File: src/rtl/interleaver_addr_ctrl.sv
// QPP interleaver address generator: issues pi(i) = (F1*i + F2*i^2) mod K for i = 0..K-1
// using incremental first/second differences, with a valid/ready output handshake.
module interleaver_addr_ctrl #(
    parameter int unsigned F1 = 3,
    parameter int unsigned F2 = 10
) (
    input  logic        clk,
    input  logic        n_rst,
    input  logic        id_enable,
    input  logic [5:0]  link_id,
    input  logic        addr_ready,
    output logic        enable,
    output logic [12:0] data,
    output logic        last,
    output logic        busy,
    output logic        done,
    output logic [1:0]  state_dbg
);

    // Handshake: an address (data/last) is transferred on a rising clk edge where
    // enable && addr_ready; while enable is high and addr_ready low, data/last hold.

    typedef enum logic [1:0] {
        IDLE = 2'd0,
        LOAD = 2'd1,
        RUN  = 2'd2,
        DONE = 2'd3
    } state_t;

    localparam logic [12:0] G_INIT    = 13'(F1 + F2);
    localparam logic [12:0] STEP_INIT = 13'(2 * F2);

    state_t      state_q, state_d;
    logic [12:0] k_q, k_d;
    logic [12:0] i_q, i_d;
    logic [12:0] pi_q, pi_d;
    logic [12:0] g_q, g_d;
    logic [12:0] step_q, step_d;
    logic        enable_q, enable_d;
    logic        last_q, last_d;
    logic        done_q, done_d;
    logic        accept;

    // Both operands are already reduced below m, so one subtraction suffices.
    function automatic logic [12:0] add_mod(input logic [12:0] a, input logic [12:0] b,
                                            input logic [12:0] m);
        logic [13:0] s;
        s = {1'b0, a} + {1'b0, b};
        if (s >= {1'b0, m}) begin
            s = s - {1'b0, m};
        end
        return s[12:0];
    endfunction

    assign accept = enable_q & addr_ready;

    always_comb begin
        state_d  = state_q;
        k_d      = k_q;
        i_d      = i_q;
        pi_d     = pi_q;
        g_d      = g_q;
        step_d   = step_q;
        enable_d = enable_q;
        last_d   = last_q;
        done_d   = 1'b0;
        case (state_q)
            IDLE: begin
                if (id_enable) begin
                    k_d     = {1'b0, link_id, 6'd0} + 13'd64;
                    state_d = LOAD;
                end
            end
            LOAD: begin
                i_d      = 13'd0;
                pi_d     = 13'd0;
                g_d      = add_mod(G_INIT, 13'd0, k_q);
                step_d   = add_mod(STEP_INIT, 13'd0, k_q);
                enable_d = 1'b1;
                last_d   = 1'b0;
                state_d  = RUN;
            end
            RUN: begin
                if (accept) begin
                    if (last_q) begin
                        enable_d = 1'b0;
                        last_d   = 1'b0;
                        done_d   = 1'b1;
                        state_d  = DONE;
                    end else begin
                        pi_d   = add_mod(pi_q, g_q, k_q);
                        g_d    = add_mod(g_q, step_q, k_q);
                        i_d    = i_q + 13'd1;
                        // The next index is K-1 exactly when the current one is K-2.
                        last_d = (i_q + 13'd2 == k_q);
                    end
                end
            end
            DONE: begin
                state_d = IDLE;
            end
            default: begin
                state_d = IDLE;
            end
        endcase
    end

    always_ff @(posedge clk or negedge n_rst) begin
        if (!n_rst) begin
            state_q  <= IDLE;
            k_q      <= 13'd0;
            i_q      <= 13'd0;
            pi_q     <= 13'd0;
            g_q      <= 13'd0;
            step_q   <= 13'd0;
            enable_q <= 1'b0;
            last_q   <= 1'b0;
            done_q   <= 1'b0;
        end else begin
            state_q  <= state_d;
            k_q      <= k_d;
            i_q      <= i_d;
            pi_q     <= pi_d;
            g_q      <= g_d;
            step_q   <= step_d;
            enable_q <= enable_d;
            last_q   <= last_d;
            done_q   <= done_d;
        end
    end

    assign enable    = enable_q;
    assign data      = pi_q;
    assign last      = last_q;
    assign done      = done_q;
    assign busy      = (state_q != IDLE);
    assign state_dbg = state_q;

endmodule

File: config.mk
export PLATFORM = ihp-sg13g2
export DESIGN_NAME = interleaver_addr_ctrl
export DESIGN_NICKNAME = d
export VERILOG_FILES = /design/src/rtl/interleaver_addr_ctrl.sv
export SDC_FILE = /design/constraint.sdc
export NUM_CORES = 1
export LEC_CHECK = 0
export ABC_AREA = 1
export BUFFER_PORTS_ARGS = -buffer_cell sg13g2_buf_4
export CORE_MARGIN = 22
export CORE_UTILIZATION = 40
export CTS_BUF_LIST = sg13g2_buf_4
export DETAILED_ROUTE_END_ITERATION = 8
export GPL_TIMING_DRIVEN = 0
export SLEW_MARGIN = 40
export SYNTH_ARGS = -nofsm -noshare
export SYNTH_HDL_FRONTEND = slang
export SYNTH_SLANG_ARGS = --single-unit
File: constraint.sdc
create_clock -name clk -period 2.6 [get_ports clk]
set_clock_uncertainty 0.2 [all_clocks]
set_input_delay 0.52 -clock clk [delete_from_list [all_inputs] [get_ports clk]]
set_output_delay 0.52 -clock clk [all_outputs]
set_load 0.05 [all_outputs]
==> flow_metrics.tcl, run 1 <==
set metrics [dict create \
    die_w_um 169 \
    r2r-start "g_q[2]" \
    cp.arrival_ps 2410 \
    clock_path_buffers 2 \
    drt-initial-drc-count 177 \
    rsz0062_at_grt "yes" \
    cellPowerDensity_mw_per_mm2 527 \
    clk_pin_slew_ps 50 \
    syn2layout_area_growth_pct 17.3 \
    taps 0 \
    power_switching_share_pct 40.2 \
    mostFrequentLayoutCell "nand2_1" \
    endpoint_kind "flop" \
    layout_min_cycle_time_ps 2490 \
    antenna_found_initial 0 \
    fin_nets 584 \
    p_int_uw 2290 \
    peakVddDrop_v 0.0131 \
    drc 0 \
    crit_slowest_cell "dfrbpq_2" \
    final_util_pct 48.4 \
    worstHoldEndpoint "i_q[11]" \
    relSlewSlack_pct 89.2 \
    ys_ff_latch 51 \
    core_mm2 0.0150 \
    num_vias 3303 \
    io_buffers 28 \
    synth.yosys.seq_area_share_pct 40.3 \
    grt_util_all_layers_pct 6.04 \
    dieArea_mm2 0.0284 \
    grt_pass1_wl_um 19900 \
    switching_power_uw 1540 \
    fmax_ghz 0.402 \
    reg2reg_slack_ps 110 \
    synth_nets 490 \
    critPathBufInv 1 \
    wirelength_um 12700 \
    hold_viol_final 0 \
    wl_metal4_um 470 \
    leakagePower_uw 0.513 \
    clock_sinks 51 \
    setup_tns_ps 0 \
    power_uw 3830 \
    gp_congestion 0.497 \
    n_antenna_cell 0 \
    min_path_cells 2 \
    root_buffer "buf_4" \
    cp-start-kind "flop" \
    final_cell_mix "90 x nand2_1, 62 x inv_1, 57 x buf_1" \
    ant_nets 0 \
    cp_slowest_stage_delay_ps 220 \
    overflow 0 \
    die_h_um 169 \
    vias_per_cell 5.72 \
    grt_max_degree 9 \
    syn-cell-area_mm2 0.00620 \
    seq_power_share_pct 39.5 \
    grt_pass1_vias 3164 \
    synth_area_per_cell_um2 12.9 \
    hpwl_um 9790 \
    worst_hold_path_type "reg -> reg" \
    cts_buffers 9 \
    yosysWarnings 1 \
    cp-startpoint "g_q[2]" \
    ios 29 \
    r2r_cells 26 \
    reg2reg_to "data[6]" \
    clk_latency_ps 240 \
    drive_above_1_share_pct 18.2 \
    synth_cell_types 30 \
    status "complete, no violations" \
    cap_violations 0 \
    wl_per_cell_um 22.0 \
    crit_family "simple AND/OR/NAND/NOR gates" \
    slew_violations 0 \
    tritoncts "done" \
    finalCritPeriodShare_pct 95.6 \
    tightestPinTransition_ps 272 \
    critPathKind "reg -> reg" \
    drv_fanout 0 \
    worstPathMaxFanout 8 \
    crit_top_cell "nand2_2" \
    hold_start "i_q[11]" \
    synthesis.instances 480 \
    metal2_length_um 6900 \
    drt_first_pass_iters 4 \
    initial_utilization_pct 41.3 \
    worstPathRequired_ps 2520 \
    h-tree-depth 3 \
    pwr-share-clk_pct 8.2 \
    setup_violations 0 \
    wl_metal3_um 5320 \
    combPwrFrac_pct 52.2 \
    rows 32 \
]
layout make-up:
class / count / area, um2
timing repair buffer: 83 / 826
multi-input combinational: 355 / 3320
clock inverter: 5 / 27.2
sequential: 51 / 2510
clock buffer: 9 / 131
inverter: 67 / 397
fill: 936 / 7760
buffer: 7 / 59.9
per-layer routing:
metal	part of all wire, %	GRT usage [%]	vias to the layer above
Metal2	54	15.4	1460
Metal3	42	9.48	75
Metal4	3.7	0	2
Metal5	0.24	0	-
Metal1	-	-	1766
logic make-up (layout without fill, tap and decap cells):
family	after synthesis	in the layout	share of synthesized area (%)
AND/OR/NAND/NOR	245	245	33.3
flip-flops	51	51	40.3
XOR/XNOR	36	36	8.42
AO/OA/AOI/OAI	74	74	11.0
buffers and inverters	74	171	7.02
registers in the layout, indices dropped and copies added (netlist names), 2 cells and up:
register   flops
k_q            7
state_dbg      2
i_q           13
data          13
g_q           12
power groups by stage:
stage	registers [uW]	logic, uW	clock network (uW)
CTS	1510	1790	325
floorplan	1580	1240	0
global route	1540	2200	351
finish	1510	2000	316
global placement	1520	1670	0
detailed placement	1520	1760	0
per-stage QoR:
stage | setup WS (ps) | cell area (um2) | instances | hold WS (ps)
5_1_grt | -74.4 | 7270 | 577 | 112
4_1_cts | 10.3 | 6930 | 543 | 96.7
3_3_place_gp | 91.2 | 6610 | 508 | 80.2
6_report | 114 | 7270 | 577 | 102
2_1_floorplan | 242 | 6200 | 480 | 67.7
3_5_place_dp | -152 | 6730 | 524 | 80.1
synth_stat cells:
cell type	instances	area [um2]
nor2b_1	9	81.6
inv_1	63	343
nor4_1	2	21.8
buf_1	5	36.3
buf_4	1	14.5
a22oi_1	2	21.7
buf_2	1	9.07
inv_4	1	10.9
nand3b_1	1	12.7
o21ai_1	49	445
and3_1	2	25.4
nand2b_2	1	14.5
a21o_1	1	12.7
nor2_1	36	261
dfrbpq_1	51	2500
nand3_1	42	381
and2_1	2	18.1
a21oi_1	21	191
nor2_2	5	54.4
nor3_1	9	81.6
nand2_2	23	250
a21oi_2	1	14.5
nor3_2	2	32.7
or2_1	1	9.07
nand2_1	100	726
xor2_1	5	72.6
xnor2_1	31	450
inv_2	3	21.8
nand4_1	1	10.9
nand2b_1	9	81.6
worst max path at each step:
| stage | to | slack, ps | cells after the start |
|---|---|---|---|
| floorplan | data[10] | 240 | 24 |
| global placement | data[7] | 90 | 24 |
| detailed placement | data[7] | -150 | 26 |
| CTS | data[7] | 10 | 29 |
| finish | data[6] | 110 | 26 |
| global route | data[11] | -70 | 26 |
worst register-to-register path, stage delays in order, from the launching register on:
cell	delay [ps]
dfrbpq_2	220
xor2_1	150
nand2_2	80
nand2_2	50
nand2_2	50
nand2_2	40
nand2_2	50
nand2_2	40
nand2_2	70
nand3_1	90
nand3_1	120
nand3_1	90
nand3_1	110
nand3_1	110
nand3_1	150
nand2_1	100
nand2_2	70
nand2_2	50
nand2_2	60
nand2_2	40
nand2_2	60
nand2_2	60
buf_8	100
nand2_2	50
nand2_2	40
nand3_1	90
nand2_1	40
what timing repair did:
action / in CTS / in global routing
setup endpoints to repair: 6 / 16
hold endpoints to repair: 0 / 0
gates resized for setup: 2 / 31
hold buffers: 0 / 0
setup buffers: 5 / 34
pin swaps: 4 / 27
Note: power is estimated with default switching activity, not from simulation.
==> run 2, diff against run 1 <==
--- a/config.mk
+++ b/config.mk
@@ -9,8 +9,9 @@
 export BUFFER_PORTS_ARGS = -buffer_cell sg13g2_buf_4
 export CORE_MARGIN = 22
-export CORE_UTILIZATION = 40
+export CORE_UTILIZATION = 53
 export CTS_BUF_LIST = sg13g2_buf_4
 export DETAILED_ROUTE_END_ITERATION = 8
 export GPL_TIMING_DRIVEN = 0
+export PLACE_DENSITY = 0.73
 export SLEW_MARGIN = 40
 export SYNTH_ARGS = -nofsm -noshare
==> constraint.sdc (replaced) <==
create_clock -name clk -period 2.61 [get_ports clk]
set_clock_uncertainty 0.2 [all_clocks]
set_input_delay 0 -clock clk [delete_from_list [all_inputs] [get_ports clk]]
set_output_delay 0 -clock clk [all_outputs]
set_load 0.05 [all_outputs]
==> run 2 against run 1 <==
Effect of this change:
- via count up 5.8%
- combinational power rose by 8%
- count of clock-buffer cells in the layout unchanged
- first-iteration DRC count shrank 14%
- critical path depth shrank 3
- largest cell class unchanged
==> flow_metrics.tcl, run 2 (synthesized netlist as in run 1, its figures left out) <==
set metrics [dict create \
    hold_start "link_id[0]" \
    cap_violations 0 \
    grt_max_degree 9 \
    preCtsSetupSlack_ps -171 \
    clock_path_buffers 2 \
    grt_pass1_vias 3193 \
    hpwl_um 9460 \
    setup_tns_ps 0 \
    drv_fanout 0 \
    h-tree-depth 3 \
    wl_per_cell_um 21.2 \
    cellPowerDensity_mw_per_mm2 517 \
    num_vias 3493 \
    reg2reg_slack_ps 20 \
    drt_first_pass_iters 4 \
    critPathKind "reg -> reg" \
    wirelength_um 13000 \
    r2r-start "g_q[2]" \
    final_cell_mix "83 x nand2_1, 78 x buf_1, 62 x inv_1" \
    worst_slack_ps 15.9 \
    ant_nets 0 \
    leakagePower_uw 0.282 \
    overflow 0 \
    die_w_um 152 \
    fmax_ghz 0.385 \
    rows 28 \
    setup_violations 0 \
    io_buffers 28 \
    layout_min_cycle_time_ps 2590 \
    clock_sinks 51 \
    n_antenna_cell 0 \
    initial_utilization_pct 54.3 \
    worst_hold_path_type "in -> reg" \
    tritoncts "done" \
    grt_util_all_layers_pct 7.29 \
    finalCritPeriodShare_pct 99.4 \
    tightestPinTransition_ps 254 \
    core_mm2 0.0114 \
    cts_buffers 9 \
    fin_nets 621 \
    hold_ws_ps 96.4 \
    root_buffer "buf_4" \
    drt-initial-drc-count 152 \
    peakVddDrop_v 0.00746 \
    gr-usage-metal3_pct 10.6 \
    relSlewSlack_pct 89.9 \
    clk_pin_slew_ps 50 \
    cp-start-kind "flop" \
    use_metal2_pct 19.6 \
    hold_viol_final 0 \
    min_path_cells 3 \
    die_h_um 152 \
    status "complete, no violations" \
    cp.arrival_ps 2520 \
    rsz0062_at_grt "yes" \
    endpoint_kind "flop" \
    dieArea_mm2 0.0232 \
    drive_above_1_share_pct 18.6 \
    gp_congestion 0.475 \
    drc 0 \
    multiInputGateArea_mm2 0.00335 \
    mostFrequentLayoutCell "nand2_1" \
    antenna_found_initial 0 \
    seqCellArea_mm2 0.00251 \
    metal4_usage_pct 0 \
    r2r_cells 23 \
    grt_pass1_wl_um 19600 \
    reg2reg_to "g_q[10]" \
    taps 0 \
    grt_most_used_layer "Metal2" \
    vias_per_cell 5.69 \
    fillCellCount 562 \
    clk_latency_ps 240 \
    ios 29 \
    slew_violations 0 \
    worstPathRequired_ps 2530 \
    worstPathMaxFanout 6 \
    syn2layout_area_growth_pct 24.4 \
    worstHoldEndpoint "k_q[6]" \
]
-- run 2: worst max path at each step --
stage,slack [ps],startpoint,cells past startpoint,to
2_1_floorplan,250,data[2],24,data[10]
3_3_place_gp,60,data[2],23,data[7]
3_5_place_dp,-170,data[2],26,data[11]
4_1_cts,6,g_q[2],26,data[7]
5_1_grt,-190,g_q[2],23,g_q[10]
6_report,20,g_q[2],23,g_q[10]
-- run 2: critical path, stage by stage, from the launching register on --
cell	delay, ps
dfrbpq_2	210
buf_1	80
inv_2	40
nor3_2	120
inv_2	60
nand2_2	50
nand2_2	80
nor2_2	100
xnor2_1	170
xnor2_1	170
a21oi_2	100
o21ai_1	170
nand2_1	90
o21ai_1	80
nand2_1	90
o21ai_1	80
nand2_1	100
o21ai_1	80
nand2_2	80
nand2_2	90
buf_2	110
nand2_1	50
nand3_1	50
o21ai_1	50
-- run 2: area by class of cell --
class	instances	share of cell area, %
plain buffers	7	0.776
repair buffers	120	16.0
inverters	67	5.20
multi-input cells	355	43.5
clock buffers	9	1.69
flip-flops and latches	51	32.5
clock inverters	5	0.353
-- run 2: what timing repair did --
item                                    in CTS  in global routing
gates resized for setup                      3                 41
setup buffers                                3                 59
pin swaps                                    5                 26
hold buffers                                15                  0
endpoints found under the setup margin       6                 14
endpoints found under the hold margin       22                  0
-- run 2: power breakdown --
part           internal [uW]  total, uW  switching [uW]
Combinational            869       2160            1290
Sequential              1370       1510             144
Clock                    133        321             188
Total                   2370       3990            1620
-- run 2: per-layer routing --
metal / vias up / wire [um]
Metal4: 3 / 549
Metal1: 1833 / -
Metal3: 98 / 5180
Metal2: 1559 / 7220
Metal5: - / 44
-- run 2: metrics by stage --
step | instance area [um2] | util [%] | cells | total power [uW]
finish | 7720 | 67.5 | 614 | 3990
global route | 7720 | 67.5 | 614 | 4250
global placement | 6610 | 57.8 | 508 | 3180
CTS | 7150 | 62.6 | 555 | 3650
detailed placement | 6720 | 58.8 | 523 | 3290
floorplan | 6200 | - | 480 | 2810
==> run 3, diff against run 2 <==
Settings changed: CORE_UTILIZATION 53 to 50, PLACE_DENSITY 0.73 to 0.7.
==> run 3 against run 2 <==
Effect of this change:
- final cell count fell by 4.4%
- fmax rose by 2.0%
- die area rose by 4.2%
- critical path depth is 5 higher
- critical endpoint is now data[7]
- first-iteration DRC count grew 1.3%
- power shrank 2.6%
- sequential share of layout area grew 1.0 points
- combinational power fell by 5%
- count of clock-buffer cells in the layout is the same
- flip-flop and latch count unchanged
==> flow_metrics.tcl, run 3 (synthesized netlist as in run 1, its figures left out) <==
set metrics [dict create \
    setup_violations 0 \
    fin_nets 594 \
    clk_pin_slew_ps 50 \
    peakVddDrop_v 0.00731 \
    hpwl_um 9410 \
    grt_util_all_layers_pct 7.19 \
    crit_slowest_cell "dfrbpq_2" \
    slew_violations 0 \
    h-tree-depth 3 \
    ant_nets 0 \
    cp_slowest_stage_delay_ps 200 \
    rows 29 \
    wl_metal4_um 418 \
    drt_first_pass_iters 4 \
    cap_violations 0 \
    clock_path_buffers 2 \
    drc 0 \
    hold_ws_ps 96.5 \
    io_buffers 28 \
    worst_hold_path_type "reg -> reg" \
    power_uw 3890 \
    clk_latency_ps 240 \
    cp-start-kind "flop" \
    vias_per_cell 5.71 \
    final_cell_mix "89 x nand2_1, 64 x inv_1, 52 x buf_1" \
    cp-startpoint "data[2]" \
    tritoncts "done" \
    ios 29 \
    wirelength_um 12800 \
    r2r-start "data[2]" \
    final_util_pct 61.6 \
    initial_utilization_pct 51.0 \
    overflow 0 \
    cellPowerDensity_mw_per_mm2 520 \
    critPathBufInv 3 \
    wl_per_cell_um 21.7 \
    cp.arrival_ps 2450 \
    drive_above_1_share_pct 17.7 \
    mostFrequentLayoutCell "nand2_1" \
    wl_metal3_um 5140 \
    syn2layout_area_growth_pct 20.6 \
    critPathKind "reg -> reg" \
    crit_top_cell "nand2_2" \
    relSlewSlack_pct 88.5 \
    drv_fanout 0 \
    grt_max_degree 9 \
    num_vias 3351 \
    drt-initial-drc-count 154 \
    worst_slack_ps 67.7 \
    leakagePower_uw 0.333 \
    antenna_found_initial 0 \
    die_h_um 155 \
    root_buffer "buf_4" \
    taps 0 \
    tightestPinTransition_ps 289 \
    cts_buffers 9 \
    grt_pass1_vias 3203 \
    endpoint_kind "flop" \
    clock_sinks 51 \
    die_w_um 155 \
    finalCritPeriodShare_pct 97.4 \
    worstPathMaxFanout 8 \
    worstPathRequired_ps 2510 \
    n_antenna_cell 0 \
    gp_congestion 0.483 \
    grt_pass1_wl_um 19800 \
    preCtsSetupSlack_ps -157 \
    crit_family "simple AND/OR/NAND/NOR gates" \
    fmax_ghz 0.393 \
    core_mm2 0.0122 \
    dieArea_mm2 0.0241 \
    rsz0062_at_grt "yes" \
    hold_viol_final 0 \
    metal2_length_um 7210 \
    setup_tns_ps 0 \
    status "complete, no violations" \
    hold_start "i_q[8]" \
    layout_min_cycle_time_ps 2540 \
]
[run 3: what timing repair did]
item                                    4_1_cts  5_1_grt
endpoints found under the setup margin        6       16
gates cloned                                  0        0
hold buffers                                 15        0
setup buffers                                 4       31
gates resized for setup                       2       31
pin swaps                                     4       22
hold endpoints to repair                     23        0
[run 3: path summary, 6_finish.rpt]
path / endpoint / slack (ps) / cells after the start
max: data[7] / 70 / 28
min: i_q[8] / 100 / 2
max reg2reg: data[7] / 70 / 28
min reg2reg: i_q[8] / 100 / 2
max in group asynchronous: data[2] / 1370 / 5
min in group asynchronous: state_dbg[1] / 250 / 3
[run 3: layout make-up]
type / instances / area [um2]
Fill cell: 655 / 4670
Multi-Input combinational cell: 355 / 3320
Sequential cell: 51 / 2510
Timing Repair Buffer: 93 / 1030
Inverter: 67 / 397
Clock buffer: 9 / 131
Buffer: 7 / 59.9
Clock inverter: 5 / 27.2
[run 3: worst register-to-register path: cells and delay by family (launching register included)]
family	cells	stage delay, ps
flip-flops	1	200
XOR/XNOR	1	120
AND/OR/NAND/NOR	22	1440
AO/OA/AOI/OAI	2	240
buffers and inverters	3	210
[run 3: power breakdown]
part	switching, uW	internal, uW
logic	1240	814
registers	145	1370
clock network	185	133
total	1570	2320
[run 3: routing by layer]
layer | GRT usage [%] | up-vias
Metal3 | 10.7 | 75
Metal1 | - | 1782
Metal5 | 0 | -
Metal4 | 0 | 2
Metal2 | 19.0 | 1492
[run 3: through the flow]
step                      cell area (um2)  std cells
final                                7480        587
after global routing                 7480        587
after CTS                            7160        556
after detailed placement             6720        523
after global placement               6610        508
after floorplan                      6200        480
